--- src/rtl/drp_pkg.sv ---
// Shared definitions for the DRP/XADC responder: register addresses,
// conversion channel order and sequencer state encoding.
package drp_pkg;

    localparam int unsigned NUM_CH = 5;

    localparam logic [6:0] ADDR_VPVN   = 7'h03;
    localparam logic [6:0] ADDR_VAUX2  = 7'h12;
    localparam logic [6:0] ADDR_VAUX3  = 7'h13;
    localparam logic [6:0] ADDR_VAUX10 = 7'h1A;
    localparam logic [6:0] ADDR_VAUX11 = 7'h1B;
    localparam logic [6:0] ADDR_CFG0   = 7'h40;
    localparam logic [6:0] ADDR_CFG1   = 7'h41;

    typedef enum logic [1:0] {
        SEQ_IDLE,
        SEQ_CONV,
        SEQ_EOC
    } seq_state_e;

    // Index into the conversion order; index i is enabled by CFG1[i].
    typedef logic [2:0] ch_idx_t;

    // Channel-order table: 0x12, 0x13, 0x1A, 0x1B, 0x03.
    function automatic logic [4:0] ch_addr(input ch_idx_t idx);
        logic [4:0] a;
        case (idx)
            3'd0:    a = ADDR_VAUX2[4:0];
            3'd1:    a = ADDR_VAUX3[4:0];
            3'd2:    a = ADDR_VAUX10[4:0];
            3'd3:    a = ADDR_VAUX11[4:0];
            3'd4:    a = ADDR_VPVN[4:0];
            default: a = '0;
        endcase
        return a;
    endfunction

    // Next enabled channel after cur, wrapping; returns cur if nothing else is enabled.
    function automatic ch_idx_t next_enabled(input ch_idx_t cur, input logic [4:0] en);
        ch_idx_t      res;
        logic         found;
        int unsigned  k;
        res   = cur;
        found = 1'b0;
        for (int unsigned i = 1; i <= NUM_CH; i++) begin
            k = (32'(cur) + i) % NUM_CH;
            if (!found && en[k]) begin
                res   = ch_idx_t'(k);
                found = 1'b1;
            end
        end
        return res;
    endfunction

    // First enabled channel in order (search starts just after the last slot).
    function automatic ch_idx_t first_enabled(input logic [4:0] en);
        return next_enabled(ch_idx_t'(NUM_CH - 1), en);
    endfunction

endpackage

--- src/rtl/adc_conv_sequencer.sv ---
// Conversion sequencer: fixed-length slots, one eoc pulse per slot,
// round-robin over the enabled channels.
module adc_conv_sequencer
    import drp_pkg::*;
#(
    parameter int unsigned CONV_CYCLES = 26
) (
    input  logic          clk_i,
    input  logic          rst_ni,
    input  logic [4:0]    en_i,
    output logic          eoc_o,
    output logic [4:0]    channel_o,
    output logic [4:0]    sample_ch_o,
    output logic          stat_we_o,
    output ch_idx_t       stat_idx_o
);

    localparam int unsigned CNT_W = $clog2(CONV_CYCLES);

    seq_state_e       state_q, state_d;
    logic [CNT_W-1:0] cnt_q, cnt_d;
    ch_idx_t          idx_q, idx_d;
    logic [4:0]       chan_q, chan_d;

    // Next-state: CONV lasts CONV_CYCLES-1 cycles, EOC one cycle, then advance.
    always_comb begin
        state_d = state_q;
        cnt_d   = cnt_q;
        idx_d   = idx_q;
        chan_d  = chan_q;
        case (state_q)
            SEQ_IDLE: begin
                cnt_d = '0;
                if (en_i != '0) begin
                    state_d = SEQ_CONV;
                    idx_d   = first_enabled(en_i);
                end
            end
            SEQ_CONV: begin
                if (cnt_q == CNT_W'(CONV_CYCLES - 2)) begin
                    state_d = SEQ_EOC;
                    cnt_d   = '0;
                    chan_d  = ch_addr(idx_q);
                end else begin
                    cnt_d = cnt_q + CNT_W'(1);
                end
            end
            SEQ_EOC: begin
                if (en_i == '0) begin
                    state_d = SEQ_IDLE;
                end else begin
                    state_d = SEQ_CONV;
                    idx_d   = next_enabled(idx_q, en_i);
                end
            end
            default: begin
                state_d = SEQ_IDLE;
                cnt_d   = '0;
            end
        endcase
    end

    // State register; reset starts at index 0, the first channel enabled by the CFG1 reset value.
    always_ff @(posedge clk_i or negedge rst_ni) begin
        if (!rst_ni) begin
            state_q <= SEQ_CONV;
            cnt_q   <= '0;
            idx_q   <= '0;
            chan_q  <= '0;
        end else begin
            state_q <= state_d;
            cnt_q   <= cnt_d;
            idx_q   <= idx_d;
            chan_q  <= chan_d;
        end
    end

    assign eoc_o       = (state_q == SEQ_EOC);
    assign stat_we_o   = (state_q == SEQ_EOC);
    assign stat_idx_o  = idx_q;
    assign channel_o   = chan_q;
    assign sample_ch_o = ch_addr(idx_q);

endmodule

--- src/rtl/drp_adc_responder.sv ---
// XADC DRP slave model: handshake with fixed read latency, status/config
// register file and the conversion sequencer that fills the status registers.
module drp_adc_responder
    import drp_pkg::*;
#(
    parameter int unsigned CONV_CYCLES  = 26,
    parameter int unsigned READ_LATENCY = 4,
    parameter int unsigned ADDR_W       = 7,
    parameter int unsigned DATA_W       = 16
) (
    input  logic              CLK100MHZ,
    input  logic              CPU_RESETN,
    input  logic              den_in,
    input  logic              dwe_in,
    input  logic [ADDR_W-1:0] daddr_in,
    input  logic [DATA_W-1:0] di_in,
    output logic [DATA_W-1:0] do_out,
    output logic              drdy_out,
    output logic              busy_out,
    output logic              eoc_out,
    output logic [4:0]        channel_out,
    output logic [4:0]        sample_ch,
    input  logic [DATA_W-1:0] sample_in,
    output logic              prot_err
);

    logic              busy_q, busy_d;
    logic [3:0]        lat_q, lat_d;
    logic              drdy_q, drdy_d;
    logic              we_q, we_d;
    logic [DATA_W-1:0] rdata_q, rdata_d;
    logic [DATA_W-1:0] do_q, do_d;
    logic              prot_q;
    logic [DATA_W-1:0] stat_q [NUM_CH];
    logic [DATA_W-1:0] cfg0_q, cfg1_q;
    logic [DATA_W-1:0] rd_val;
    logic              accept;
    logic              stat_we;
    ch_idx_t           stat_idx;

    assign accept = den_in & ~busy_q;

    adc_conv_sequencer #(
        .CONV_CYCLES (CONV_CYCLES)
    ) u_seq (
        .clk_i       (CLK100MHZ),
        .rst_ni      (CPU_RESETN),
        .en_i        (cfg1_q[4:0]),
        .eoc_o       (eoc_out),
        .channel_o   (channel_out),
        .sample_ch_o (sample_ch),
        .stat_we_o   (stat_we),
        .stat_idx_o  (stat_idx)
    );

    // Read mux over the register map; unmapped addresses read as zero.
    always_comb begin
        rd_val = '0;
        case (daddr_in)
            ADDR_VAUX2:  rd_val = stat_q[0];
            ADDR_VAUX3:  rd_val = stat_q[1];
            ADDR_VAUX10: rd_val = stat_q[2];
            ADDR_VAUX11: rd_val = stat_q[3];
            ADDR_VPVN:   rd_val = stat_q[4];
            ADDR_CFG0:   rd_val = cfg0_q;
            ADDR_CFG1:   rd_val = cfg1_q;
            default:     rd_val = '0;
        endcase
    end

    // Handshake: snapshot on accept, count to READ_LATENCY, pulse drdy, drop busy after drdy.
    always_comb begin
        busy_d  = busy_q;
        lat_d   = lat_q;
        drdy_d  = 1'b0;
        we_d    = we_q;
        rdata_d = rdata_q;
        do_d    = do_q;
        if (busy_q) begin
            if (drdy_q) begin
                busy_d = 1'b0;
            end else if (lat_q == 4'(READ_LATENCY)) begin
                drdy_d = 1'b1;
                if (!we_q) begin
                    do_d = rdata_q;
                end
            end else begin
                lat_d = lat_q + 4'd1;
            end
        end else if (den_in) begin
            busy_d  = 1'b1;
            lat_d   = 4'd1;
            we_d    = dwe_in;
            rdata_d = rd_val;
        end
    end

    // Handshake registers and sticky protocol-error flag.
    always_ff @(posedge CLK100MHZ or negedge CPU_RESETN) begin
        if (!CPU_RESETN) begin
            busy_q  <= 1'b0;
            lat_q   <= '0;
            drdy_q  <= 1'b0;
            we_q    <= 1'b0;
            rdata_q <= '0;
            do_q    <= '0;
            prot_q  <= 1'b0;
        end else begin
            busy_q  <= busy_d;
            lat_q   <= lat_d;
            drdy_q  <= drdy_d;
            we_q    <= we_d;
            rdata_q <= rdata_d;
            do_q    <= do_d;
            prot_q  <= prot_q | (den_in & busy_q);
        end
    end

    // Register file: CFG written by accepted DRP writes, status written by the sequencer.
    always_ff @(posedge CLK100MHZ or negedge CPU_RESETN) begin
        if (!CPU_RESETN) begin
            cfg0_q <= '0;
            cfg1_q <= DATA_W'(16'h000F);
            for (int unsigned i = 0; i < NUM_CH; i++) begin
                stat_q[i] <= '0;
            end
        end else begin
            if (accept && dwe_in && daddr_in == ADDR_CFG0) begin
                cfg0_q <= di_in;
            end
            if (accept && dwe_in && daddr_in == ADDR_CFG1) begin
                cfg1_q <= di_in;
            end
            for (int unsigned i = 0; i < NUM_CH; i++) begin
                if (stat_we && stat_idx == ch_idx_t'(i)) begin
                    stat_q[i] <= sample_in;
                end
            end
        end
    end

    assign busy_out = busy_q;
    assign drdy_out = drdy_q;
    assign do_out   = do_q;
    assign prot_err = prot_q;

endmodule
--- config.mk ---
export PLATFORM = asap7
export DESIGN_NAME = drp_adc_responder
export DESIGN_NICKNAME = d
export VERILOG_FILES = /design/src/rtl/drp_pkg.sv /design/src/rtl/adc_conv_sequencer.sv /design/src/rtl/drp_adc_responder.sv
export SDC_FILE = /design/constraint.sdc
export NUM_CORES = 1
export LEC_CHECK = 0
export BUFFER_PORTS_ARGS = -buffer_cell BUFx2_ASAP7_75t_R
export CORE_MARGIN = 0.75
export CORE_UTILIZATION = 61
export CORNER = BC
export CTS_CLUSTER_SIZE = 25
export DETAILED_ROUTE_END_ITERATION = 12
export GPL_TIMING_DRIVEN = 1
export MAX_ROUTING_LAYER = M5
export PLACE_DENSITY = 0.83
export RECOVER_POWER = 25
export SYNTH_ARGS = -nofsm -noshare
export SYNTH_HDL_FRONTEND = slang
export SYNTH_SLANG_ARGS = --single-unit
--- constraint.sdc ---
# times in ps, capacitances in fF
create_clock -name CLK100MHZ -period 270 [get_ports CLK100MHZ]
set_input_delay 13.5 -clock CLK100MHZ [delete_from_list [all_inputs] [get_ports CLK100MHZ]]
set_output_delay 13.5 -clock CLK100MHZ [all_outputs]
set_load 1 [all_outputs]
==> summary.md, run 1 <==
| Metric | Value |
|---|---|
| Synth top cells by count | DFFASRHQNx1 (166), AO21x1 (123), NOR2x1 (106) |
| ANT cells | 0 |
| Worst hold margin | about 2.4 ps |
| First-pass GRT wire length | ~4.3 mm |
| Fillers | 916 |
| Slowest cell on the critical path | DFFASRHQNx1 |
| Initial Util | between 60% and 70% |
| Comb power frac | 24.6% |
| Top-count cell post-synth | DFFASRHQNx1 |
| Die Ht | around 16 µm |
| Vias in the first global route | 8,701 |
| DRT Wirelength | between 2 and 3 mm |
| Top_reg_cell synth | DFFASRHQNx1 |
| Clk Latency, worst-skew pair | roughly 64 ps |
| R2R setup slack | about 4.6 ps |
| Row count | 52 |
| Reg clk slew, reported paths | ~14 ps |
| Routability congestion estimate | about 0.67 |
| R2R Path Start | u_seq.stat_idx_o[0] |
| Power density over the cells | between 15,000 and 20,000 mW/mm² |
| Pin count of the biggest net entering global routing | 48 |
| Vias | between 9,000 and 10,000 |
| VDD IR max | around 0.0065 V |
| Dominant cells by area after synthesis | DFFASRHQNx1 (50%), AO21x1 (8.6%), NOR2x1 (7.4%) |
| Worst EP arrival | about 320 ps |
| Share of the synthesized area in the top cell type | roughly 50% |
| DRC | 0 |
| Layout Cell Area excl Fill | ~160 µm² |
| Slew headroom | a little under half |
| Crit path launch type | register |
| CP max FO | 7 |
| Cell area after synthesis | around 130 µm² |
| CTS tree | done |
| Final core occ | about four fifths |
| Nets | ~1,300 |
| Crit path launch | u_seq.stat_idx_o[0] |
| Crit-path max cell delay | between 50 and 60 ps |
| Cell Count, Final, Fillers Out | roughly 1,300 |
| Sequential share of power | ~41% |
| Hold Path Class | in -> reg |
| Placed cell count | between 1,000 and 1,500 |
| Clock tree buffer depth | 2 |
| Setup crit end kind | register |
| Area Overhead vs Synth | 25.1% |
| Maxcap violations | 0 |
| Switching Fraction | about a third |
| Setup TNS | 0 ps |
| Core outline area | around 200 µm² |
| IO buf count | 70 |
| Tcrit/Tclk final | between 90% and 100% |
| Hold Path Origin | di_in[4] |
| Die Wd | between 15 and 20 µm |
| Biggest area consumer among synthesized cells | DFFASRHQNx1 |
| Inserted Clock Buffers | 17 |
| Tightest Pin Transition | ~170 ps |
| Ports | 73 |
| Wire length on M4 | about 380 µm |
| H-tree Lvls | 4 |
| Final setup viols | 0 |
| Die area | roughly 250 µm² |
| Final Skew | 4.38 ps |
| Req. time, crit path | between 300 and 400 ps |
| Max Slew Vio Count | 0 |
| Period minus WS final | 265 ps |
| HPWL Detailed | 1.71 mm |
| Net Sw Power | just under 800 µW |
| Drt pass-1 iters | 4 |
| M3 WL post-DR | 1.38 mm |
| Status | finished, final reports clean |
| CTS root buf | BUFx4 |
| Cell Int Power | roughly 1.7 mW |
| Critical path class | reg -> reg |
| Async SR Flop Fraction | 100% |
| Sequential share of the synthesized area | between 50% and 60% |
| RSZ-0062 raised after global routing | false |
| WL/cell | about 2.0 µm |
| Hold Vio Cnt, Final | 0 |
| Static Leak | 84.4 nW |
| Netlist cell types | between 40 and 50 |
| Seq cells post-synth | about 170 |
| DR iter-0 viols | between 300 and 400 |
| Clock Sinks | roughly 170 |
| YS warnings | 1 |
| Share of layout cells above drive strength 1 | 36.6% |
| Vias per cell | between 7 and 8 |
| Routed length on M2 | 928 µm |
| GR Overflow Total | 0 |
| Cell count after synthesis | around 830 |
| Cell Area, Placed | roughly 140 µm² |
| Syn_area_per_cell | 0.150 µm² |
| All-Layer GR Usage | between 15 and 20% |
| Critical path cell sequence | BUFx6f, AND2x2, AO21x2, AO221x1, OA21x2, OA211x2, BUFx6f, AOI22x1, OA21x2, OA211x2 |
| Clk pwr share | around a third |
| FMAX | around 3800 MHz |
| Antenna viol nets, final | 0 |
[power by group through the flow]
stage | clock (mW) | combinational, mW | sequential (mW)
floorplan | 0 | 0.434 | 0.990
global placement | 0 | 0.542 | 1.02
detailed placement | 0 | 0.550 | 1.02
CTS | 0.842 | 0.598 | 1.01
global route | 0.869 | 0.633 | 1.01
finish | 0.841 | 0.604 | 1.01
[placed cells by master (no fill, tap or decap), types with 11 or more instances in the layout]
| master | Yosys | final |
|---|---|---|
| AND2x2 | 14 | 14 |
| OA22x2 | 32 | 32 |
| OR3x1 | 11 | 11 |
| BUFx3 | 3 | 24 |
| BUFx2 | 51 | 228 |
| NAND2x1 | 38 | 38 |
| DFFASRHQNx1 | 166 | 166 |
| AOI21x1 | 20 | 20 |
| BUFx10 | 0 | 16 |
| AO21x1 | 123 | 123 |
| AO32x1 | 18 | 18 |
| NOR2x1 | 106 | 106 |
| AND3x1 | 28 | 28 |
| INVx1 | 60 | 60 |
| OA21x2 | 82 | 82 |
| TIEHIx1 | 1 | 166 |
[final cells by class]
class                           instances  area [µm²]  share of cell area [%]
Sequential cell                       166        62.9                    40.2
Tie cell                              168        7.35                    4.69
Clock inverter                         10        1.60                    1.02
Tap cell                              104        3.03                    1.94
Multi-Input combinational cell        543        54.5                    34.8
Clock buffer                           22        4.26                    2.72
Inverter                               63        2.83                    1.80
Timing Repair Buffer                  262        20.2                    12.9
[state kept, by name, summed over array words and instances, names as in the netlist]
signal            cells
cfg1_q               16
u_seq.stat_idx_o      3
we_q                  1
prot_err              1
busy_out              1
u_seq.channel_o       4
lat_q                 4
do_out               16
u_seq.state_q         2
stat_q               80
drdy_out              1
u_seq.cnt_q           5
cfg0_q               16
rdata_q              16
[worst paths after layout]
path | endpoint | depth (start not counted)
worst min register to register | do_out[4] | 1
worst min-delay path | cfg1_q[4] | 5
worst max-delay path | u_seq.stat_idx_o[0] | 10
min in group asynchronous | stat_q[14] | 5
max in group asynchronous | u_seq.state_q[0] | 5
worst max register to register | u_seq.stat_idx_o[0] | 10
[critical path: cells and delay by family, from the launching register on]
| kind | cells | cell delay (ps) |
|---|---|---|
| compound gates | 7 | 140 |
| buf+inv | 2 | 39 |
| flops | 1 | 55 |
| simple gates | 1 | 15 |
[routing by layer]
metal	GRT usage, %	vias to the layer above	part of all wire (%)
M5	2.56	0	1.8
M3	28.2	802	50
M2	32.6	5195	34
M4	3.37	62	14
M6	-	0	0
M1	-	3495	-
M7	-	-	0
[metrics by stage]
step,setup slack [ps],total power [mW]
global route,0.531,2.52
finish,4.58,2.45
global placement,0.851,1.56
detailed placement,1.04,1.57
CTS,0.231,2.45
floorplan,10.1,1.42
[kinds of logic (layout without fill, tap and decap cells)]
kind of cell	Yosys count	after routing	share of synthesized area [%]
xor gates and xnor gates	3	3	0.384
AOI/OAI and AO/OA	313	313	26.8
buffers and inverters	123	357	6.20
other	2	168	0.0698
adders and majority gates	2	2	0.209
DFF	166	166	50.2
and+or+nand+nor	225	225	16.1
[timing repair]
item                                    4_1_cts  5_1_grt
gates resized for setup                       1        1
endpoints found under the setup margin        1        3
pin swaps                                     1        1
setup buffers                                 2        4
endpoints found under the hold margin       152        0
hold buffers                                152        0
cloned                                        0        0
No activity file was read; power rests on OpenSTA's default activity.
==> inputs of run 2 (changes only) <==
--- a/config.mk
+++ b/config.mk
@@ -5,16 +5,18 @@
 export SDC_FILE = /design/constraint.sdc
 export NUM_CORES = 1
 export LEC_CHECK = 0
-export BUFFER_PORTS_ARGS = -buffer_cell BUFx2_ASAP7_75t_R
 export CORE_MARGIN = 0.75
-export CORE_UTILIZATION = 61
+export CORE_UTILIZATION = 64
 export CORNER = BC
+export CTS_BUF_LIST = BUFx16f_ASAP7_75t_R
 export CTS_CLUSTER_SIZE = 25
 export DETAILED_ROUTE_END_ITERATION = 12
+export DONT_BUFFER_PORTS = 1
 export GPL_TIMING_DRIVEN = 1
 export MAX_ROUTING_LAYER = M5
-export PLACE_DENSITY = 0.83
+export PLACE_DENSITY = 0.82
 export RECOVER_POWER = 25
 export SYNTH_ARGS = -nofsm -noshare
 export SYNTH_HDL_FRONTEND = slang
 export SYNTH_SLANG_ARGS = --single-unit
+export TNS_END_PERCENT = 20
==> run 2 against run 1 <==
Net effect:
- sequential share of layout area up 0.43 points
- critical path type unchanged
- largest power group is now clock
- clock skew grew 6.5 ps
- highest routed layer unchanged
- clock power rose by 32%
==> summary.md, run 2 (synthesized netlist as in run 1, its figures left out) <==
| Metric | Value |
|---|---|
| IO buf count | 0 (was 70) |
| Crit path launch type | register (unchanged) |
| Die Ht | 15.5 µm (was 15.8 µm) |
| Die area | 240 µm² (was 251 µm²) |
| CP max FO | 8 (was 7) |
| Pin count of the biggest net entering global routing | 167 (was 48) |
| Total power | 2.66 mW (was 2.45 mW) |
| Fillers | 793 (was 916) |
| Setup crit end kind | register (unchanged) |
| Worst EP arrival | 296 ps (was 316 ps) |
| Core outline area | 192 µm² (was 201 µm²) |
| All-Layer GR Usage | 18.5% (was 17.7%) |
| ANT cells | 0 (unchanged) |
| M3 WL post-DR | 1.58 mm (was 1.38 mm) |
| Power density over the cells | 17,200 mW/mm² (was 15,700 mW/mm²) |
| CTS tree | done (unchanged) |
| DR iter-0 viols | 244 (was 333) |
| Final setup viols | 0 (unchanged) |
| Wire length on M4 | 310 µm (was 377 µm) |
| Routed length on M2 | 857 µm (was 928 µm) |
| Nets | 1,197 (was 1,264) |
| Status | finished, final reports clean (unchanged) |
| Maxcap violations | 0 (unchanged) |
| Final Skew | 10.9 ps (was 4.38 ps) |
| Initial Util | 65.3% (was 62.4%) |
| Row count | 51 (was 52) |
| Clock Sinks | 166 (unchanged) |
| Share of layout cells above drive strength 1 | 32.9% (was 36.6%) |
| Hold Path Class | in -> reg (unchanged) |
| FMAX | 3790 MHz (was 3770 MHz) |
| First-pass GRT wire length | 4.38 mm (was 4.32 mm) |
| Hold Vio Cnt, Final | 0 (unchanged) |
| Period minus WS final | 264 ps (was 265 ps) |
| Most frequent cells in the layout | DFFASRHQNx1 (166), TIEHIx1 (166), BUFx2 (158), AO21x1 (123), NOR2x1 (106) (was BUFx2 (228), DFFASRHQNx1 (166), TIEHIx1 (166), AO21x1 (123), NOR2x1 (106)) |
| Critical path class | reg -> reg (unchanged) |
| Die Wd | 15.5 µm (was 15.8 µm) |
| Ports | 73 (unchanged) |
| Reg clk slew, reported paths | 13 ps (was 14 ps) |
| DRC | 0 (unchanged) |
| Vias | 9,385 (was 9,554) |
| RSZ-0062 raised after global routing | false (unchanged) |
| Tightest Pin Transition | 213 ps (was 173 ps) |
| H-tree Lvls | 4 (unchanged) |
| Final core occ | 80.8% (was 78.0%) |
| Static Leak | 83.7 nW (was 84.4 nW) |
| VDD IR max | 0.00737 V (was 0.00652 V) |
| Biggest register | stat_q (unchanged) |
| WL/cell | 2.22 µm (was 2.04 µm) |
| Slew headroom | 33.4% (was 45.9%) |
| Worst hold margin | 2.00 ps (was 2.41 ps) |
| GR Overflow Total | 0 (unchanged) |
| Tcrit/Tclk final | 97.8% (was 98.3%) |
| Vias in the first global route | 8,570 (was 8,701) |
| CTS root buf | BUFx16f (was BUFx4) |
| Inserted Clock Buffers | 17 (unchanged) |
| Setup TNS | 0 ps (unchanged) |
| Routability congestion estimate | 0.651 (was 0.670) |
| Max Slew Vio Count | 0 (unchanged) |
| Area Overhead vs Synth | 23.8% (was 25.1%) |
| Antenna viol nets, final | 0 (unchanged) |
| Clock tree buffer depth | 2 (unchanged) |
| Vias per cell | 7.40 (was 7.14) |
| HPWL Detailed | 1.72 mm (was 1.71 mm) |
| Req. time, crit path | 302 ps (was 320 ps) |
| DRT Wirelength | 2.82 mm (was 2.73 mm) |
| Max FFs per register | 80 (unchanged) |
| Clk Latency, worst-skew pair | 53 ps (was 64 ps) |
| Drt pass-1 iters | 4 (unchanged) |
## run 2: repair_timing
item / 4_1_cts / 5_1_grt
setup buffers: 0 / 1
hold buffers: 150 / 8
endpoints found under the hold margin: 280 / 63
setup endpoints to repair: 0 / 1
## run 2: power breakdown
part           switching [mW]  leakage, nW  total, mW  internal [mW]
sequential              0.129         18.8       1.02          0.894
clock                   0.484         7.08       1.11          0.630
combinational           0.261         57.8      0.526          0.265
## run 2: metal layers
layer	share of wire, %	up-vias	GRT usage [%]
M2	30	5183	30.7
M5	2.5	0	3.21
M7	0	-	-
M4	11	76	2.49
M6	0	0	-
M3	56	765	32.4
M1	-	3361	-
## run 2: layout make-up
class                   count  area [µm²]  area share, %
clock buffers              17        5.45           3.52
clock inverters            15        3.60           2.32
inverters                  63        2.83           1.82
multi-input cells         543        54.5           35.1
flip-flops and latches    166        62.9           40.6
well taps                 102        2.97           1.92
tie cells                 168        7.35           4.74
repair buffers            195        15.5           9.97
## run 2: path summary, 6_finish.rpt
kind | cells after the start | slack [ps] | from | end
setup / recovery | 10 | 6 | u_seq.stat_idx_o[0] | u_seq.stat_idx_o[0]
hold / removal | 4 | 2 | di_in[9] | cfg0_q[9]
setup reg to reg | 10 | 6 | u_seq.stat_idx_o[0] | u_seq.stat_idx_o[0]
hold reg to reg | 1 | 39 | do_out[11] | do_out[11]
max in group asynchronous | 5 | 81 | CPU_RESETN | u_seq.state_q[0]
min in group asynchronous | 4 | 24 | CPU_RESETN | rdata_q[11]
## run 2: per-stage QoR
stage | cell area, µm² | worst slack, ps | cells
2_1_floorplan | 133 | 10.1 | 1000
3_3_place_gp | 134 | 9.75 | 1077
3_5_place_dp | 134 | 9.05 | 1077
4_1_cts | 154 | 7.13 | 1259
5_1_grt | 155 | 0.756 | 1269
6_report | 155 | 5.86 | 1269
## run 2: critical path, stage by stage (launching register included)
cell	delay [ps]
DFFASRHQNx1	52
BUFx6f	22
AND2x2	17
AO21x1	16
AO221x1	26
OA21x2	20
OA211x2	33
BUFx3	20
NAND3x1	9
AO21x1	15
OA211x2	19
==> inputs of run 3 (changes only) <==
--- a/config.mk
+++ b/config.mk
@@ -5,8 +5,10 @@
 export SDC_FILE = /design/constraint.sdc
 export NUM_CORES = 1
 export LEC_CHECK = 0
+export CELL_PAD_IN_SITES_DETAIL_PLACEMENT = 1
+export CELL_PAD_IN_SITES_GLOBAL_PLACEMENT = 1
 export CORE_MARGIN = 0.75
-export CORE_UTILIZATION = 64
+export CORE_UTILIZATION = 52
 export CORNER = BC
 export CTS_BUF_LIST = BUFx16f_ASAP7_75t_R
 export CTS_CLUSTER_SIZE = 25
==> run 3 against run 2 <==
Net effect:
- routed wire length up 6.3%
- critical path depth did not move
- final area shrank 0.60%
- clock power shrank 4%
- register-to-register slack got worse by 4 ps
- sequential cell count did not move
- worst hold slack got worse by 0.56 ps
- critical endpoint is now u_seq.stat_idx_o[1]
- critical path type unchanged
- die area rose by 21%
- sequential power about the same
==> summary.md, run 3 (synthesized netlist as in run 1, its figures left out) <==
| Metric | Value |
|---|---|
| CTS tree | done (unchanged) |
| Vias | 9,322 (was 9,385) |
| Most frequent cells in the layout | DFFASRHQNx1 (166), TIEHIx1 (166), BUFx2 (149), AO21x1 (123), NOR2x1 (106) (was DFFASRHQNx1 (166), TIEHIx1 (166), BUFx2 (158), AO21x1 (123), NOR2x1 (106)) |
| Setup slack after placement | -6.71 ps (was 9.05 ps) |
| Max Slew Vio Count | 0 (unchanged) |
| FMAX | 3730 MHz (was 3790 MHz) |
| ANT cells | 0 (unchanged) |
| Critical path class | reg -> reg (unchanged) |
| Nets | 1,193 (was 1,197) |
| DR iter-0 viols | 253 (was 244) |
| Die Wd | 17.0 µm (was 15.5 µm) |
| Setup crit end kind | register (unchanged) |
| Status | finished, final reports clean (unchanged) |
| Power density over the cells | 17,000 mW/mm² (was 17,200 mW/mm²) |
| IO buf count | 0 (unchanged) |
| WL/cell | 2.35 µm (was 2.22 µm) |
| Area Overhead vs Synth | 23.0% (was 23.8%) |
| Slew headroom | 24.4% (was 33.4%) |
| H-tree Lvls | 4 (unchanged) |
| Clk Latency, worst-skew pair | 50 ps (was 53 ps) |
| CTS root buf | BUFx16f (unchanged) |
| Setup TNS | 0 ps (unchanged) |
| Vias in the first global route | 8,769 (was 8,570) |
| Core outline area | 239 µm² (was 192 µm²) |
| Period minus WS final | 268 ps (was 264 ps) |
| Maxcap violations | 0 (unchanged) |
| RSZ-0062 raised after global routing | true (was false) |
| Final Skew | 6.51 ps (was 10.9 ps) |
| HPWL Detailed | 1.82 mm (was 1.72 mm) |
| Tightest Pin Transition | 242 ps (was 213 ps) |
| Ports | 73 (unchanged) |
| Initial Util | 52.5% (was 65.3%) |
| Req. time, crit path | 301 ps (was 302 ps) |
| Row count | 57 (was 51) |
| Die area | 290 µm² (was 240 µm²) |
| Setup ws final | 1.70 ps (was 5.86 ps) |
| All-Layer GR Usage | 16.8% (was 18.5%) |
| First-pass GRT wire length | 4.71 mm (was 4.38 mm) |
| Final core occ | 64.6% (was 80.8%) |
| Fillers | 1,753 (was 793) |
| Clock tree buffer depth | 2 (unchanged) |
| Total power | 2.62 mW (was 2.66 mW) |
| Static Leak | 83.6 nW (was 83.7 nW) |
| Share of layout cells above drive strength 1 | 32.6% (was 32.9%) |
| Clock Sinks | 166 (unchanged) |
| Antenna viol nets, final | 0 (unchanged) |
| Routability congestion estimate | 0.668 (was 0.651) |
| Drt pass-1 iters | 4 (unchanged) |
| DRC | 0 (unchanged) |
| CP max FO | 6 (was 8) |
| GR Overflow Total | 0 (unchanged) |
| Hold Vio Cnt, Final | 0 (unchanged) |
| Inserted Clock Buffers | 17 (unchanged) |
| DRT Wirelength | 2.99 mm (was 2.82 mm) |
| Worst EP arrival | 299 ps (was 296 ps) |
| Tcrit/Tclk final | 99.4% (was 97.8%) |
| VDD IR max | 0.0106 V (was 0.00737 V) |
| Max FFs per register | 80 (unchanged) |
| Layout Cell Area excl Fill | 154 µm² (was 155 µm²) |
| Crit path launch type | register (unchanged) |
| Vias per cell | 7.31 (was 7.40) |
| Cell Area, Placed | 134 µm² (about the same) |
| Biggest register | stat_q (unchanged) |
| Hold Path Class | in -> reg (unchanged) |
| Reg clk slew, reported paths | 13 ps (about the same) |
| Final setup viols | 0 (unchanged) |
| Pin count of the biggest net entering global routing | 167 (unchanged) |
| Die Ht | 17.0 µm (was 15.5 µm) |
run 3: cell type report:
cell class / count / area [µm²] / area share (%)
clock inverter: 14 / 2.46 / 1.60
clock buffer: 17 / 5.45 / 3.54
inverter: 63 / 2.84 / 1.84
sequential: 166 / 62.9 / 40.8
multi-input combinational: 543 / 54.5 / 35.4
tie: 168 / 7.35 / 4.77
tap: 114 / 3.32 / 2.16
timing repair buffer: 191 / 15.2 / 9.88
run 3: metal layers:
| layer | vias up | part of all wire, % | GRT usage [%] | routed length, µm |
|---|---|---|---|---|
| M1 | 3352 | - | - | - |
| M2 | 5266 | 36 | 30.8 | 1060 |
| M3 | 649 | 51 | 27.0 | 1520 |
| M4 | 55 | 12 | 3.46 | 358 |
| M5 | 0 | 1.5 | 2.07 | 46 |
| M6 | 0 | 0 | - | 0 |
| M7 | - | 0 | - | 0 |
run 3: through the flow:
| step | hold WS [ps] | cells |
|---|---|---|
| after CTS | 0.159 | 1269 |
| after global placement | 4.49 | 1086 |
| after detailed placement | 4.69 | 1086 |
| final | 1.44 | 1276 |
| after floorplan | -12.3 | 1000 |
| after global routing | 1.46 | 1276 |
run 3: repair_timing:
item	4_1_cts	5_1_grt
setup buffers	6	3
setup endpoints to repair	3	3
gates cloned	0	0
pin swaps	3	9
endpoints found under the hold margin	280	56
hold buffers	146	3
run 3: power by group:
| part | total [mW] | leakage, nW | switching [mW] | internal, mW |
|---|---|---|---|---|
| Combinational | 0.539 | 58.1 | 0.273 | 0.266 |
| Clock | 1.07 | 6.69 | 0.453 | 0.615 |
| Sequential | 1.01 | 18.8 | 0.115 | 0.895 |
run 3: worst max-delay path, stage by stage (launching register included):
cell and delay, ps:
DFFASRHQNx1 58, INVx3 14, BUFx3 18, BUFx3 16
NAND2x1 13, OA22x2 19, OA22x2 18, AOI221x1 24
OA211x2 41, OAI21x1 9, OA211x2 20
run 3: worst paths after layout:
path | start | endpoint | slack [ps] | depth (start not counted)
min in group asynchronous | CPU_RESETN | lat_q[2] | 35 | 4
worst max-delay path | u_seq.stat_idx_o[0] | u_seq.stat_idx_o[1] | 2 | 10
max in group asynchronous | CPU_RESETN | cfg1_q[0] | 76 | 5
worst min-delay path | di_in[15] | cfg0_q[15] | 1 | 4
worst min register to register | do_out[1] | do_out[1] | 39 | 1
worst max register to register | u_seq.stat_idx_o[0] | u_seq.stat_idx_o[1] | 2 | 10
